This design was run with a modified .lib file in place of the original IHP SG13G2 PDK's. Gate delays, capacitances and power were changed (see the excerpt below), so these are not the results of the original IHP SG13G2. The PDK's .lef, .gds and wire RC files are unchanged.

==> config.mk <==
export PLATFORM = ihp-sg13g2
export DESIGN_NAME = ip_wr_data
export DESIGN_NICKNAME = d
export VERILOG_FILES = /design/src/rtl/ip_wr_data.sv
export SDC_FILE = /design/constraint.sdc
export NUM_CORES = 1
export LEC_CHECK = 0
export ABC_CLOCK_PERIOD_IN_PS = 1300
export BUFFER_PORTS_ARGS = -buffer_cell sg13g2_buf_4
export CAP_MARGIN = 20
export CORE_MARGIN = 20
export CORE_UTILIZATION = 45
export CTS_CLUSTER_DIAMETER = 50
export DETAILED_ROUTE_END_ITERATION = 6
export HOLD_SLACK_MARGIN = 0.15
export LIB_FILES = /design/modified/sg13g2_stdcell_typ_1p20V_25C.lib
export PLACE_DENSITY_LB_ADDON = 0.15
export SKIP_CTS_REPAIR_TIMING = 1
export SYNTH_ARGS = -nofsm -noshare
export SYNTH_HDL_FRONTEND = slang
export SYNTH_SLANG_ARGS = --single-unit
==> constraint.sdc <==
create_clock -name clk_i -period 1.3 [get_ports clk_i]
set_input_delay 0.065 -clock clk_i [delete_from_list [all_inputs] [get_ports clk_i]]
set_output_delay 0.065 -clock clk_i [all_outputs]
set_load 0.005 [all_outputs]
==> src/rtl/ip_wr_data.sv <==
`default_nettype none
// ============================================================================
// Module   : ip_wr_data
// Purpose  : Inner-product result writer for the FC engine. Takes output-
//            neuron results from the inner-product accumulator, applies ReLU
//            on hidden layers (0..4) and writes them to consecutive addresses
//            of the ping-pong activation BRAM. It also tracks the per-layer
//            neuron count, flips the bank at layer end, and raises a sticky
//            error flag on protocol violations.
// Ports    :
//   clk_i              in   1   clock, rising edge
//   rstn_i             in   1   asynchronous active-low reset
//   cur_layer_index_i  in   3   layer index, sampled on layer_start_i only
//   layer_start_i      in   1   one-cycle pulse arming a new layer
//   ip_result_valid_i  in   1   result word valid
//   ip_result_i        in   FW  neuron result (two's complement)
//   wr_en_o            out  1   BRAM write enable
//   wr_addr_o          out  AW  BRAM write address
//   wr_data_o          out  FW  BRAM write data
//   wr_bank_o          out  1   ping-pong bank being written
//   busy_o             out  1   high while armed for a layer
//   layer_done_o       out  1   one-cycle pulse after the last write
//   err_o              out  1   sticky protocol error
// Revision : 1.0 - initial release
// ============================================================================
module ip_wr_data #(
   parameter int FW = 32,
   parameter int AW = 15
) (
   input  logic          clk_i,
   input  logic          rstn_i,
   input  logic [2:0]    cur_layer_index_i,
   input  logic          layer_start_i,
   input  logic          ip_result_valid_i,
   input  logic [FW-1:0] ip_result_i,
   output logic          wr_en_o,
   output logic [AW-1:0] wr_addr_o,
   output logic [FW-1:0] wr_data_o,
   output logic          wr_bank_o,
   output logic          busy_o,
   output logic          layer_done_o,
   output logic          err_o
);

   // Neuron position counter width; the write address is this counter
   // zero-extended to the BRAM address width.
   localparam int c_POS_W = 12;

   // Last neuron index of each layer (count minus one).
   localparam logic [c_POS_W-1:0] c_END_L0 = 12'd255;
   localparam logic [c_POS_W-1:0] c_END_L1 = 12'd4095;
   localparam logic [c_POS_W-1:0] c_END_L2 = 12'd255;
   localparam logic [c_POS_W-1:0] c_END_L3 = 12'd4095;
   localparam logic [c_POS_W-1:0] c_END_L4 = 12'd999;
   localparam logic [c_POS_W-1:0] c_END_L5 = 12'd999;
   localparam logic [c_POS_W-1:0] c_END_NA = 12'd0;

   // Last layer that gets ReLU; the classifier layer and the unused
   // indices pass results through untouched.
   localparam logic [2:0] c_LAST_RELU = 3'd4;

   typedef enum logic [1:0] {
      ST_IDLE  = 2'd0,
      ST_WRITE = 2'd1,
      ST_DONE  = 2'd2
   } state_t;

   // ---------------------------------------------------------------------
   // Registered state
   // ---------------------------------------------------------------------
   state_t               r_state;
   logic [2:0]           r_layer;
   logic [c_POS_W-1:0]   r_neuron_pos;
   logic                 r_wr_en;
   logic [AW-1:0]        r_wr_addr;
   logic [FW-1:0]        r_wr_data;
   logic                 r_wr_bank;
   logic                 r_busy;
   logic                 r_layer_done;
   logic                 r_err;

   // ---------------------------------------------------------------------
   // Next-state values
   // ---------------------------------------------------------------------
   state_t               w_state_nxt;
   logic [2:0]           w_layer_nxt;
   logic [c_POS_W-1:0]   w_neuron_pos_nxt;
   logic                 w_wr_en_nxt;
   logic [AW-1:0]        w_wr_addr_nxt;
   logic [FW-1:0]        w_wr_data_nxt;
   logic                 w_wr_bank_nxt;
   logic                 w_err_nxt;

   logic [c_POS_W-1:0]   w_neuron_end;
   logic [FW-1:0]        w_result_fmt;

   // Layer length lookup, driven by the latched layer so that index changes
   // between start pulses cannot disturb a layer in progress.
   always_comb begin
      w_neuron_end = c_END_NA;
      case (r_layer)
         3'd0:    w_neuron_end = c_END_L0;
         3'd1:    w_neuron_end = c_END_L1;
         3'd2:    w_neuron_end = c_END_L2;
         3'd3:    w_neuron_end = c_END_L3;
         3'd4:    w_neuron_end = c_END_L4;
         3'd5:    w_neuron_end = c_END_L5;
         default: w_neuron_end = c_END_NA;
      endcase
   end

   // Hidden layers clamp negative results to zero.
   always_comb begin
      w_result_fmt = ip_result_i;
      if ((r_layer <= c_LAST_RELU) && ip_result_i[FW-1]) begin
         w_result_fmt = '0;
      end
   end

   // ---------------------------------------------------------------------
   // Next-state / output logic
   // ---------------------------------------------------------------------
   always_comb begin
      w_state_nxt      = r_state;
      w_layer_nxt      = r_layer;
      w_neuron_pos_nxt = r_neuron_pos;
      w_wr_en_nxt      = 1'b0;
      w_wr_addr_nxt    = r_wr_addr;      // address holds between writes
      w_wr_data_nxt    = '0;             // data reads zero when not writing
      w_wr_bank_nxt    = r_wr_bank;
      w_err_nxt        = r_err;

      case (r_state)
         ST_IDLE: begin
            // A valid here (including one alongside the start pulse) has no
            // layer to belong to, so it is dropped.
            if (ip_result_valid_i) begin
               w_err_nxt = 1'b1;
            end
            if (layer_start_i) begin
               w_layer_nxt      = cur_layer_index_i;
               w_neuron_pos_nxt = '0;
               w_state_nxt      = ST_WRITE;
            end
         end

         ST_WRITE: begin
            if (layer_start_i) begin
               w_err_nxt = 1'b1;
            end
            if (ip_result_valid_i) begin
               w_wr_en_nxt   = 1'b1;
               w_wr_addr_nxt = {{(AW-c_POS_W){1'b0}}, r_neuron_pos};
               w_wr_data_nxt = w_result_fmt;
               if (r_neuron_pos == w_neuron_end) begin
                  w_neuron_pos_nxt = '0;
                  w_state_nxt      = ST_DONE;
               end else begin
                  w_neuron_pos_nxt = r_neuron_pos + 1'b1;
               end
            end
         end

         ST_DONE: begin
            // Single-cycle state: anything arriving here is a protocol error.
            if (layer_start_i || ip_result_valid_i) begin
               w_err_nxt = 1'b1;
            end
            w_wr_bank_nxt = ~r_wr_bank;
            w_state_nxt   = ST_IDLE;
         end

         default: begin
            w_state_nxt = ST_IDLE;
         end
      endcase
   end

   // ---------------------------------------------------------------------
   // Registers. busy/layer_done are derived from the next state so they
   // line up with the state they describe.
   // ---------------------------------------------------------------------
   always_ff @(posedge clk_i or negedge rstn_i) begin
      if (!rstn_i) begin
         r_state      <= ST_IDLE;
         r_layer      <= 3'd0;
         r_neuron_pos <= '0;
         r_wr_en      <= 1'b0;
         r_wr_addr    <= '0;
         r_wr_data    <= '0;
         r_wr_bank    <= 1'b0;
         r_busy       <= 1'b0;
         r_layer_done <= 1'b0;
         r_err        <= 1'b0;
      end else begin
         r_state      <= w_state_nxt;
         r_layer      <= w_layer_nxt;
         r_neuron_pos <= w_neuron_pos_nxt;
         r_wr_en      <= w_wr_en_nxt;
         r_wr_addr    <= w_wr_addr_nxt;
         r_wr_data    <= w_wr_data_nxt;
         r_wr_bank    <= w_wr_bank_nxt;
         r_busy       <= (w_state_nxt == ST_WRITE);
         r_layer_done <= (w_state_nxt == ST_DONE);
         r_err        <= w_err_nxt;
      end
   end

   assign wr_en_o      = r_wr_en;
   assign wr_addr_o    = r_wr_addr;
   assign wr_data_o    = r_wr_data;
   assign wr_bank_o    = r_wr_bank;
   assign busy_o       = r_busy;
   assign layer_done_o = r_layer_done;
   assign err_o        = r_err;

endmodule
`default_nettype wire

==> ihp-sg13g2_excerpts/config.mk <==
# Excerpt of ihp-sg13g2/config.mk
# A value set with ?= is a default, which the design's own settings replace.
export DONT_USE_CELLS += \
sg13g2_lgcp_1 \
sg13g2_sighold \
sg13g2_slgcp_1 \
sg13g2_dfrbp_2
export MIN_ROUTING_LAYER    ?= Metal2
export MAX_ROUTING_LAYER    ?= Metal5
==> ihp-sg13g2_excerpts/tech.lef <==
# Excerpt of ihp-sg13g2/lef/sg13g2_tech.lef
LAYER Metal2
  TYPE ROUTING ;
  DIRECTION VERTICAL ;
  PITCH 0.48 ;
  WIDTH 0.20 ;
END Metal2
LAYER Metal3
  TYPE ROUTING ;
  DIRECTION HORIZONTAL ;
  PITCH 0.42 ;
  WIDTH 0.20 ;
END Metal3
LAYER Metal4
  TYPE ROUTING ;
  DIRECTION VERTICAL ;
  PITCH 0.48 ;
  WIDTH 0.20 ;
END Metal4
LAYER Metal5
  TYPE ROUTING ;
  DIRECTION HORIZONTAL ;
  PITCH 0.42 ;
  WIDTH 0.20 ;
END Metal5
# Excerpt of ihp-sg13g2/lef/sg13g2_stdcell.lef
SITE CoreSite
  CLASS CORE ;
  SIZE 0.48 BY 3.78 ;
END CoreSite
==> ihp-sg13g2_excerpts/setRC.tcl <==
# Excerpt of ihp-sg13g2/setRC.tcl
# kohm/um and pF/um, for estimates until the routed wires are extracted.
set_layer_rc -layer Metal2 -resistance 2.53519E-03 -capacitance 1.69121E-04
set_layer_rc -layer Metal3 -resistance 1.54329E-03 -capacitance 1.82832E-04
set_layer_rc -layer Metal4 -resistance 6.31424E-04 -capacitance 1.66454E-04
set_layer_rc -layer Metal5 -resistance 6.84051E-04 -capacitance 8.57431E-05
set_wire_rc -signal -resistance 2.07259E-03 -capacitance 1.73072E-04
set_wire_rc -clock -resistance 2.48603E-03 -capacitance 1.44812E-04
==> ihp-sg13g2_excerpts/modified/cells.lib <==
/* modified .lib: these are not the original PDK's values */
/* An excerpt, not the whole library; the values are the modified ones that the flow read. It holds,
   for a selection of cell families, the type with the most instances after synthesis. It also
   covers part of the worst setup path after layout. Delay tables are given for some arcs of that
   path, cut to the rows and columns near its slews and loads. The other tables are samples, cut to
   their first index points. Everything else is left out. */
/* /design/modified/sg13g2_stdcell_typ_1p20V_25C.lib (modified) */
library (sg13g2_stdcell_typ_1p20V_25C) {
  delay_model : table_lookup;
  capacitive_load_unit (1,pf);
  leakage_power_unit : "1pW";
  time_unit : "1ns";
  voltage_unit : "1V";
  nom_voltage : 1.2;
  power_lut_template (POWER_7x7ds1) {
    variable_1 : input_transition_time;
    variable_2 : total_output_net_capacitance;
  }
  lu_table_template (TIMING_DELAY_7x7ds1) {
    variable_1 : input_net_transition;
    variable_2 : total_output_net_capacitance;
  }
  power_lut_template (passive_POWER_7x1ds1) {
    variable_1 : input_transition_time;
  }
  cell (sg13g2_a21oi_1) {
    area : 9.072;
    cell_leakage_power : 299.93;
    pin (Y) {
      direction : "output";
      function : "!((A1*A2)+B1)";
      timing () {
        related_pin : "A2";
        timing_sense : negative_unate;
        timing_type : combinational;
        cell_fall (TIMING_DELAY_7x7ds1) {
          index_1 ("0.0186, 0.0966, 0.174");
          index_2 ("0.001, 0.0234");
          values ( \
            "0.0669014, 0.211512", \
            "0.110964, 0.268642", \
            "0.139928, 0.318122" \
          );
        }
      }
    }
    pin (A1) {
      direction : "input";
      capacitance : 0.00286322;
      rise_capacitance : 0.00283662;
      fall_capacitance : 0.00288982;
    }
    pin (A2) {
      direction : "input";
      capacitance : 0.00289702;
      rise_capacitance : 0.00294103;
      fall_capacitance : 0.002853;
    }
    pin (B1) {
      direction : "input";
      capacitance : 0.00273438;
      rise_capacitance : 0.00280136;
      fall_capacitance : 0.0026674;
    }
  }
  cell (sg13g2_and2_1) {
    area : 9.072;
    cell_leakage_power : 185.774;
    pin (X) {
      direction : "output";
      function : "(A*B)";
      internal_power () {
        related_pin : "B";
        rise_power (POWER_7x7ds1) {
          index_1 ("0.0186, 0.0966, 0.174");
          index_2 ("0.001, 0.0234, 0.039");
          values ( \
            "0.0163693, 0.0172124, 0.0172174", \
            "0.0158529, 0.0166076, 0.0168094", \
            "0.0157588, 0.0163879, 0.0164608" \
          );
        }
      }
    }
    pin (A) {
      direction : "input";
      capacitance : 0.00300022;
      rise_capacitance : 0.00300236;
      fall_capacitance : 0.00299807;
    }
    pin (B) {
      direction : "input";
      capacitance : 0.00299262;
      rise_capacitance : 0.00305561;
      fall_capacitance : 0.00292963;
    }
  }
  cell (sg13g2_and4_2) {
    area : 16.3296;
    pin (X) {
      direction : "output";
      function : "(A*B*C*D)";
      timing () {
        related_pin : "A";
        timing_sense : positive_unate;
        timing_type : combinational;
        cell_rise (TIMING_DELAY_7x7ds1) {
          index_1 ("0.0966, 0.174, 0.3294");
          index_2 ("0.001, 0.0468, 0.078");
          values ( \
            "0.205587, 0.323262, 0.379355", \
            "0.238972, 0.357551, 0.413694", \
            "0.291397, 0.413349, 0.469764" \
          );
        }
      }
    }
    pin (A) {
      direction : "input";
      capacitance : 0.00280093;
      rise_capacitance : 0.00279064;
      fall_capacitance : 0.00281123;
    }
    pin (B) {
      direction : "input";
      capacitance : 0.00294124;
      rise_capacitance : 0.00298743;
      fall_capacitance : 0.00289507;
    }
    pin (C) {
      direction : "input";
      capacitance : 0.00293866;
      rise_capacitance : 0.00299577;
      fall_capacitance : 0.00288155;
    }
    pin (D) {
      direction : "input";
      capacitance : 0.00294658;
      rise_capacitance : 0.00301479;
      fall_capacitance : 0.00287836;
    }
  }
  cell (sg13g2_buf_8) {
    area : 23.5872;
    cell_leakage_power : 1960.31;
    pin (X) {
      direction : "output";
      function : "A";
      timing () {
        related_pin : "A";
        timing_sense : positive_unate;
        timing_type : combinational;
        cell_rise (TIMING_DELAY_7x7ds1) {
          index_1 ("0.0966, 0.174");
          index_2 ("0.001, 0.1872, 0.312");
          values ( \
            "0.118972, 0.212973, 0.268495", \
            "0.150211, 0.246705, 0.302108" \
          );
        }
      }
    }
    pin (A) {
      direction : "input";
      capacitance : 0.00985065;
      rise_capacitance : 0.0100152;
      fall_capacitance : 0.00968613;
    }
  }
  cell (sg13g2_dfrbpq_1) {
    area : 48.9888;
    cell_leakage_power : 1306.92;
    pin (Q) {
      direction : "output";
      function : "IQ";
      timing () {
        related_pin : "CLK";
        timing_sense : non_unate;
        timing_type : rising_edge;
        cell_rise (TIMING_DELAY_7x7ds1) {
          index_1 ("0.0186, 0.0966, 0.174");
          index_2 ("0.001, 0.0234, 0.039, 0.0648");
          values ( \
            "0.157875, 0.223772, 0.267521, 0.340109", \
            "0.195822, 0.262299, 0.306165, 0.378392", \
            "0.221748, 0.288102, 0.331958, 0.404174" \
          );
        }
      }
    }
    pin (CLK) {
      direction : "input";
      capacitance : 0.00276968;
      rise_capacitance : 0.00296935;
      fall_capacitance : 0.00253673;
      internal_power () {
        rise_power (passive_POWER_7x1ds1) {
          index_1 ("0.0186, 0.0966, 0.174");
          values ( \
            "0.0163493, 0.0157775, 0.0158166" \
          );
        }
      }
    }
    pin (D) {
      direction : "input";
      capacitance : 0.00141962;
      rise_capacitance : 0.00140953;
      fall_capacitance : 0.00142972;
    }
    pin (RESET_B) {
      direction : "input";
      capacitance : 0.00508666;
      rise_capacitance : 0.00509659;
      fall_capacitance : 0.00507838;
    }
    ff (IQ,IQN) {
      clear : "RESET_B'";
      clocked_on : "CLK";
      next_state : "D";
    }
  }
  cell (sg13g2_inv_1) {
    area : 5.4432;
    cell_leakage_power : 176.409;
    pin (Y) {
      direction : "output";
      function : "!(A)";
      timing () {
        related_pin : "A";
        timing_sense : negative_unate;
        timing_type : combinational;
        cell_rise (TIMING_DELAY_7x7ds1) {
          index_1 ("0.0186, 0.0966");
          index_2 ("0.001, 0.0234");
          values ( \
            "0.0296132, 0.122252", \
            "0.0573601, 0.183426" \
          );
        }
      }
    }
    pin (A) {
      direction : "input";
      capacitance : 0.00263805;
      rise_capacitance : 0.00268566;
      fall_capacitance : 0.00259045;
    }
  }
  cell (sg13g2_mux2_1) {
    area : 18.144;
    cell_leakage_power : 618.311;
    pin (X) {
      direction : "output";
      function : "(!S*A0)+(S*A1)";
      timing () {
        related_pin : "A0";
        timing_sense : positive_unate;
        timing_type : combinational;
        cell_rise (TIMING_DELAY_7x7ds1) {
          index_1 ("0.0186, 0.0966, 0.174");
          index_2 ("0.001, 0.0234");
          values ( \
            "0.0762072, 0.144328", \
            "0.110464, 0.178905", \
            "0.133775, 0.203078" \
          );
        }
      }
      internal_power () {
        related_pin : "S";
        rise_power (POWER_7x7ds1) {
          index_1 ("0.0186, 0.0966, 0.174");
          index_2 ("0.001, 0.0234, 0.039");
          values ( \
            "0.0107106, 0.0111597, 0.0111921", \
            "0.0106028, 0.0110291, 0.0110981", \
            "0.010566, 0.0109088, 0.0109815" \
          );
        }
      }
    }
    pin (A0) {
      direction : "input";
      capacitance : 0.00308641;
      rise_capacitance : 0.00313354;
      fall_capacitance : 0.00303927;
    }
    pin (A1) {
      direction : "input";
      capacitance : 0.00320192;
      rise_capacitance : 0.00324886;
      fall_capacitance : 0.00315498;
    }
    pin (S) {
      direction : "input";
      capacitance : 0.00560584;
      rise_capacitance : 0.00565721;
      fall_capacitance : 0.00555447;
    }
  }
  cell (sg13g2_nand2b_1) {
    area : 9.072;
    cell_leakage_power : 200.644;
    pin (Y) {
      direction : "output";
      function : "!(!A_N*B)";
      timing () {
        related_pin : "A_N";
        timing_sense : positive_unate;
        timing_type : combinational;
        cell_rise (TIMING_DELAY_7x7ds1) {
          index_1 ("0.0186, 0.0966");
          index_2 ("0.001, 0.0234");
          values ( \
            "0.051569, 0.116387", \
            "0.0845867, 0.14997" \
          );
        }
      }
    }
    pin (A_N) {
      direction : "input";
      capacitance : 0.00255609;
      rise_capacitance : 0.00259019;
      fall_capacitance : 0.00252198;
    }
    pin (B) {
      direction : "input";
      capacitance : 0.00344892;
      rise_capacitance : 0.00358383;
      fall_capacitance : 0.00331403;
    }
  }
  cell (sg13g2_nor3_1) {
    area : 9.072;
    cell_leakage_power : 205.382;
    pin (Y) {
      direction : "output";
      function : "!(A+B+C)";
    }
    pin (A) {
      direction : "input";
      capacitance : 0.00255933;
      rise_capacitance : 0.00252461;
      fall_capacitance : 0.00259405;
    }
    pin (B) {
      direction : "input";
      capacitance : 0.00256892;
      rise_capacitance : 0.00256075;
      fall_capacitance : 0.0025771;
    }
    pin (C) {
      direction : "input";
      capacitance : 0.00246395;
      rise_capacitance : 0.00252975;
      fall_capacitance : 0.00239814;
    }
  }
  cell (sg13g2_nor4_2) {
    area : 21.7728;
    pin (Y) {
      direction : "output";
      function : "!(A+B+C+D)";
      timing () {
        related_pin : "C";
        timing_sense : negative_unate;
        timing_type : combinational;
        cell_rise (TIMING_DELAY_7x7ds1) {
          index_1 ("0.0186, 0.0966");
          index_2 ("0.001, 0.0468, 0.078");
          values ( \
            "0.0924045, 0.370171, 0.556457", \
            "0.116317, 0.396555, 0.583405" \
          );
        }
      }
    }
    pin (A) {
      direction : "input";
      capacitance : 0.00489505;
      rise_capacitance : 0.0048385;
      fall_capacitance : 0.00495159;
    }
    pin (B) {
      direction : "input";
      capacitance : 0.00485959;
      rise_capacitance : 0.00484484;
      fall_capacitance : 0.00487432;
    }
    pin (C) {
      direction : "input";
      capacitance : 0.00482125;
      rise_capacitance : 0.00484513;
      fall_capacitance : 0.00479737;
    }
    pin (D) {
      direction : "input";
      capacitance : 0.00470387;
      rise_capacitance : 0.00486088;
      fall_capacitance : 0.00454687;
    }
  }
  cell (sg13g2_o21ai_1) {
    area : 9.072;
    cell_leakage_power : 319.133;
    pin (Y) {
      direction : "output";
      function : "!((A1+A2)*B1)";
      timing () {
        related_pin : "A1";
        timing_sense : negative_unate;
        timing_type : combinational;
        cell_rise (TIMING_DELAY_7x7ds1) {
          index_1 ("0.0186, 0.0966, 0.174");
          index_2 ("0.001, 0.0234, 0.039");
          values ( \
            "0.0728572, 0.243753, 0.360773", \
            "0.10393, 0.279075, 0.396402", \
            "0.124134, 0.309304, 0.427061" \
          );
        }
      }
    }
    pin (A1) {
      direction : "input";
      capacitance : 0.00340527;
      rise_capacitance : 0.00349882;
      fall_capacitance : 0.00331171;
    }
    pin (A2) {
      direction : "input";
      capacitance : 0.00337401;
      rise_capacitance : 0.00356282;
      fall_capacitance : 0.0031852;
    }
    pin (B1) {
      direction : "input";
      capacitance : 0.00324173;
      rise_capacitance : 0.00333262;
      fall_capacitance : 0.00315084;
    }
  }
  cell (sg13g2_or2_1) {
    area : 9.072;
    cell_leakage_power : 301.025;
    pin (X) {
      direction : "output";
      function : "(A+B)";
      timing () {
        related_pin : "A";
        timing_sense : positive_unate;
        timing_type : combinational;
        cell_fall (TIMING_DELAY_7x7ds1) {
          index_1 ("0.0186, 0.0966");
          index_2 ("0.001, 0.0234");
          values ( \
            "0.12611, 0.214031", \
            "0.16604, 0.255079" \
          );
        }
      }
    }
    pin (A) {
      direction : "input";
      capacitance : 0.00222187;
      rise_capacitance : 0.00221337;
      fall_capacitance : 0.00223037;
    }
    pin (B) {
      direction : "input";
      capacitance : 0.00206741;
      rise_capacitance : 0.00211406;
      fall_capacitance : 0.00202074;
    }
  }
  cell (sg13g2_tielo) {
    area : 7.2576;
    cell_leakage_power : 79.2518;
    pin (L_LO) {
      direction : "output";
      function : "0";
    }
  }
  cell (sg13g2_xor2_1) {
    area : 14.5152;
    cell_leakage_power : 321.582;
    pin (X) {
      direction : "output";
      function : "(A^B)";
      timing () {
        related_pin : "A";
        timing_sense : non_unate;
        timing_type : combinational;
        cell_rise (TIMING_DELAY_7x7ds1) {
          index_1 ("0.0186, 0.0966");
          index_2 ("0.001, 0.0234, 0.039");
          values ( \
            "0.0675351, 0.219267, 0.323188", \
            "0.100441, 0.257332, 0.361591" \
          );
        }
      }
    }
    pin (A) {
      direction : "input";
      capacitance : 0.00580272;
      rise_capacitance : 0.00587179;
      fall_capacitance : 0.00573365;
    }
    pin (B) {
      direction : "input";
      capacitance : 0.00518697;
      rise_capacitance : 0.00526894;
      fall_capacitance : 0.00510499;
    }
  }
}
(results with the modified .lib)
# Word-level counts from Yosys, hierarchy flattened
# Index checks and enable logic that the tools add are counted.
[totals]
regBits = 66
input_bits = 39
out_inout_bits = 52
word_cells = 59
[classes]
add_sub_neg = 1
n_lt_le_gt_ge = 1
n_eq_ne = 15
mux = 18
n_bitwise = 1
n_reduce_logical = 13
[op_table]
columns = ["operator", "n"]
rows = [
  ["32-bit two-way mux", 3],
  ["12-bit two-way mux", 3],
  ["12-bit one-hot mux with 3 select lines", 1],
  ["12-bit one-hot mux with 2 select lines", 1],
  ["12-bit by 1-bit adder with 12-bit output (second input constant)", 1],
  ["12-bit equality test", 1],
  ["2-bit inequality test (second input constant)", 5],
  ["3-bit by 2-bit equality test with 1-bit output (second input constant)", 2],
  ["3-bit equality test (second input constant)", 2],
  ["2-bit two-way mux", 3],
  ["2-bit OR reduction", 3],
  ["1-bit two-way mux", 5],
  ["2-bit by 1-bit equality test with 1-bit output (second input constant)", 2],
  ["2-bit equality test (second input constant)", 2],
  ["2-bit one-hot mux with 2 select lines", 1],
  ["2-bit AND reduction", 2],
  ["4-bit AND reduction", 1],
  ["3-bit by 1-bit equality test with 1-bit output (second input constant)", 1],
  ["3-bit <= comparator (second input constant)", 1],
  ["3-bit zero test", 1],
  ["1-bit one-hot mux with 3 select lines", 1],
  ["3-bit AND reduction", 1],
  ["3-bit nonzero test", 1],
  ["2-bit zero test", 1],
  ["other kinds (4)", 4],
]

# Logic depth before layout (Yosys ltp)
[depth]
word_depth = 8
depth_mapped = 6
depth_no_buf = 6

# Least setup slack after synthesis
# OpenSTA, ideal clock, no wires.
[synth_path]
kind = "reg-to-reg"
from = "register r_state[0]"
to = "register r_neuron_pos[6]"
setup_time_ps = 128
t_arrival_ps = 1037
required_time_ps = 1172
path_slack_ps = 135
stages_incl_launch_ff = 7
path_buffers = 1
period_less_slack_ps = 1165
path_cell_list = "dfrbpq_1 mux2_1 and4_1 buf_8 nand4_1 xor2_1 nor3_2"
[synth_via]
elab_chain_len = 3
elab_cells_between_ends = 7
cone_classes = "eq/ne (3); mux (1); reduce/logical (3)"
[synth_lines]
columns = ["element", "line_no", "source"]
rows = [
  ["start: declaration", "71", "state_t r_state;"],
  ["start signal: assignment", "196", "r_state <= w_state_nxt;"],
  ["2-bit by 1-bit equality test with 1-bit output / 2-bit zero test (equally long branches)", "133", "case (r_state)"],
  ["2-bit inequality test (no source line) / 2-bit nonzero test (equally long branches)", "n/a", ""],
  ["3-bit AND reduction (no source line)", "n/a", ""],
  ["end signal: assignment", "198", "r_neuron_pos <= w_neuron_pos_nxt;"],
  ["end: declaration", "73", "logic [c_POS_W-1:0] r_neuron_pos;"],
]
# Several ways; a longest one is shown, not always the timed one.
# A chain may end at the register's enable or synchronous reset.

# Final worst setup path
[layout_path]
from = "register r_neuron_pos[6]"
to = "register r_neuron_pos[9]"
[layout_via]
elab_chain_len = 4
elab_cells_between_ends = 5
cone_classes = "add/sub (1); eq/ne (1); mux (3)"
[layout_lines]
columns = ["element", "line_no", "source"]
rows = [
  ["12-bit by 1-bit adder with 12-bit output / 12-bit equality test (equally long branches)", "159, 155", ""],
  ["12-bit two-way mux *", "155", "if (r_neuron_pos == w_neuron_end) begin"],
  ["12-bit two-way mux *", "151", "if (ip_result_valid_i) begin"],
  ["12-bit one-hot mux with 2 select lines *", "133", ""],
]
# Mark *: on every way between the ends. The rest lies on a longest branch, timed or not. The select of a mux whose other input is x is not followed.

# Cells and area after synthesis, for the excerpt's cell types
[synth_cells_by_type]
columns = ["cell_type", "n", "area_um2"]
rows = [
  ["dfrbpq_1", 64, 3135.3],
  ["and2_1", 35, 317.5],
  ["mux2_1", 15, 272.2],
  ["nand2b_1", 9, 81.6],
  ["xor2_1", 7, 101.6],
  ["nor3_1", 7, 63.5],
  ["o21ai_1", 6, 54.4],
  ["buf_8", 4, 94.3],
  ["a21oi_1", 3, 27.2],
  ["inv_1", 3, 16.3],
  ["and4_2", 2, 32.7],
  ["nor4_2", 1, 21.8],
  ["or2_1", 1, 9.1],
  ["tielo", 1, 7.3],
  ["types not in the excerpt (17)", 42, 444.5],
  ["total", 200, 4679.3],
]

# Worst setup path after layout, arc by arc
# With extracted wires. A load is pins plus wire; the timer also models wire resistance, so a delay can differ from the table's value at that load.
[layout_path_start]
kind = "reg-to-reg"
launch_clock_arrival_ns = 0.4553
[layout_arcs]
columns = ["cell_type", "arc", "edge_in_out", "wire_delay_in_ns", "input_slew_ns", "load_cap_pF", "arc_delay_ns", "out_arrival_ns"]
rows = [
  ["dfrbpq_1", "CLK -> Q", "rise -> rise", 0.0000, 0.0463, 0.0240, 0.2389, 0.6942],
  ["and4_2", "A -> X", "rise -> rise", 0.0004, 0.1043, 0.0040, 0.2165, 0.9111],
  ["a21oi_1", "A2 -> Y", "rise -> fall", 0.0000, 0.0523, 0.0028, 0.0983, 1.0095],
  ["or2_1", "A -> X", "fall -> fall", 0.0000, 0.0746, 0.0112, 0.1950, 1.2045],
  ["nor4_2", "C -> Y", "fall -> rise", 0.0001, 0.0692, 0.0108, 0.1675, 1.3721],
  ["buf_8", "A -> X", "rise -> rise", 0.0001, 0.1628, 0.0336, 0.1625, 1.5346],
  ["nor4_1", "C -> Y", "rise -> fall", 0.0001, 0.0454, 0.0022, 0.0429, 1.5777],
]
[layout_path_end]
t_arrival_ns = 1.5777
required_time_ns = 1.6318
path_slack_ns = 0.0541

(results with the modified .lib)
==> key figures <==
Critical path
  • Crit-path max FO: 6
  • Highest-delay cell along the critical path: dfrbpq_1
  • CP cell instances: and4_2, a21oi_1, or2_1, nor4_2, buf_8, nor4_1
  • CP peak stage delay: 0.24 ns
  • Crit path kind: flip-flop to flip-flop
  • CP Capture Type: flip-flop
  • Worst Path Required: 1.63 ns
  • CP Launch Type: flip-flop
  • CP arrival: 1.58 ns

Clock network
  • Clk sink count: 64
  • CTS max path bufs: 2
  • Clock root cell: buf_4
  • Clock slew at reported path FFs: 0.05 ns
  • CTS buffer count: 17
  • CTS HTree Levels: 4
  • Worst skew pair latency: 0.46 ns
  • CTS tree: done

Outcome
  • Outcome: complete, but fails checks
  • Failing checks: max-fanout violations

Floorplanning
  • Die width: 142 um
  • # Taps: 0
  • Rows: 26
  • Height of the die: 142 um
  • I/O pin count: 91
  • Core Region: 0.0100 mm^2
  • Die area: 0.0202 mm^2
  • Initial Util: 0.468

GRT
  • Largest net degree at the start of global routing: 17
  • Gr usage total: 0.0658
  • Vias in the first global route: 1943
  • First-pass GRT wire length: 14000 um
  • Total gr overflow: 0
  • Initial antenna violation count: 0

Yosys
  • Mapped Area: 0.00468 mm^2
  • Synth warnings: 1
  • Sequential area share after synthesis: 0.670
  • Synth top area share: 0.670
  • Synth top area cells: dfrbpq_1 67%, and2_1 6.8%, mux2_1 5.8%
  • Synth area leader: dfrbpq_1
  • Post-synth cell types: 31
  • Post-synthesis register bit count: 64
  • Mapped Cells: 200
  • Main synth FF type: dfrbpq_1
  • Mean Syn Cell Area: 23.4 um^2

Layout
  • Final std cells w/o fill: 379
  • Share of cells above drive strength 1: 0.356
  • Commonest non-fill, non-tap cell in the layout: buf_4
  • ANT cells: 0
  • Area Overhead vs Synth: 54.6%
  • Most frequent cells in the layout: 89 x buf_4, 58 x dfrbpq_1, 38 x dlygate4sd3_1, 35 x and2_1, 33 x buf_1
  • Nets: 420
  • Post-Route Utilization: 0.724

Timing
  • Final slew viol count: 0
  • Clk_skew: 0.00393 ns
  • Period utilisation layout: 0.958
  • Worst Tran Pin Value: 0.328 ns
  • Final Hold Fails: 0
  • Fin worst setup slack: 0.0541 ns
  • Fin Hold WS: 0.274 ns
  • # setup viols final: 0
  • Slew Limit Headroom: 0.869
  • Max-fanout violation count: 1
  • Crit path time final: 1.25 ns
  • Max Fclk: 803 MHz

Pwr
  • Lkg Pwr: 484 nW
  • Power Density: 1150 mW/mm^2
  • Peak supply drop: 12.1 mV
  • Final Power: 8.34 mW

Placed design
  • Port buffer count: 87
  • Gp weighted congestion: 0.489
  • Placed insts: 320
  • Place WS: 0.0384 ns
  • DPL Wire Length: 7410 um

Drt
  • Drt via density: 5.28
  • DRC viols: 0
  • Initial DRT Pass Iterations: 4
  • Routed Antenna Nets: 0
  • Wire per inst: 27.3 um
  • WL final: 10300 um
  • Vias: 2002
  • Initial DRC count: 60

Job
  • Max Cap Viol: 0

Min path
  • Tightest Hold Check Type: primary input to flip-flop
[where the power goes]
part	internal [mW]	switching (mW)
clock network	1.34	0.543
registers	4.66	0.135
logic	1.13	0.534
[routing by layer]
layer	up-vias	routed length, um	GRT usage
Metal3	16	4200	0.0998
Metal2	907	6090	0.172
Metal5	-	0	0
Metal1	1079	-	-
Metal4	0	42	0
[flip-flops by register name (all words and copies together), names as in the netlist]
signal,flops
err_o,1
layer_done_o,1
wr_addr_o,12
wr_bank_o,1
r_state,1
r_neuron_pos,12
wr_data_o,32
r_layer,3
wr_en_o,1
[worst paths after layout]
| kind | from | endpoint | slack [ns] | cells past startpoint |
|---|---|---|---|---|
| max | r_neuron_pos[6] | r_neuron_pos[9] | 0.05 | 6 |
| min | ip_result_i[29] | wr_data_o[29] | 0.27 | 3 |
| max reg2reg | r_neuron_pos[6] | r_neuron_pos[9] | 0.05 | 6 |
| max in group asynchronous | rstn_i | wr_data_o[31] | 0.49 | 4 |
| min reg2reg | err_o | err_o | 0.31 | 1 |
| min in group asynchronous | rstn_i | wr_addr_o[10] | 0.33 | 2 |
[critical path: cells and delay by family, from the launching register on]
kind,cells,cell delay (ns)
compound gates,1,0.10
simple gates,4,0.63
flops,1,0.24
buf+inv,1,0.16
[area by class of cell]
type / instances / area [um^2]
clock buffer: 17 / 392
multi-input combinational: 123 / 1400
timing repair buffer: 169 / 2260
sequential: 64 / 3150
fill: 406 / 2770
inverter: 3 / 16.3
tie: 3 / 21.8
[cell usage after synthesis (2+ instances only)]
cell type	count
dfrbpq_1	64
and2_1	35
mux2_1	15
nand2b_1	9
nor3_1	7
xor2_1	7
nor2_1	6
o21ai_1	6
buf_1	4
buf_8	4
nand2_1	4
nor2b_1	4
a21oi_1	3
inv_1	3
nand3_1	3
nor4_1	3
xnor2_1	3
a21oi_2	2
a22oi_1	2
and4_1	2
and4_2	2
nand4_1	2
nor3_2	2
[through the flow]
stage	TNS [ns]	cell area (um^2)
finish	0	7240
global route	-0.0193	7240
CTS	0	6540
detailed placement	0	6150
global placement	0	6150
floorplan	0	4690
[cell families (layout without fill, tap and decap cells)]
family,Yosys count,in the layout,share of synthesized area
AO/OA/AOI/OAI,13,13,0.0283
XOR/XNOR,10,10,0.0310
buffers and inverters,12,189,0.0330
flip-flops,64,64,0.670
multiplexers,16,16,0.0624
other,1,3,0.00155
AND/OR/NAND/NOR,84,84,0.174
Note: power is estimated with default switching activity, not from simulation.
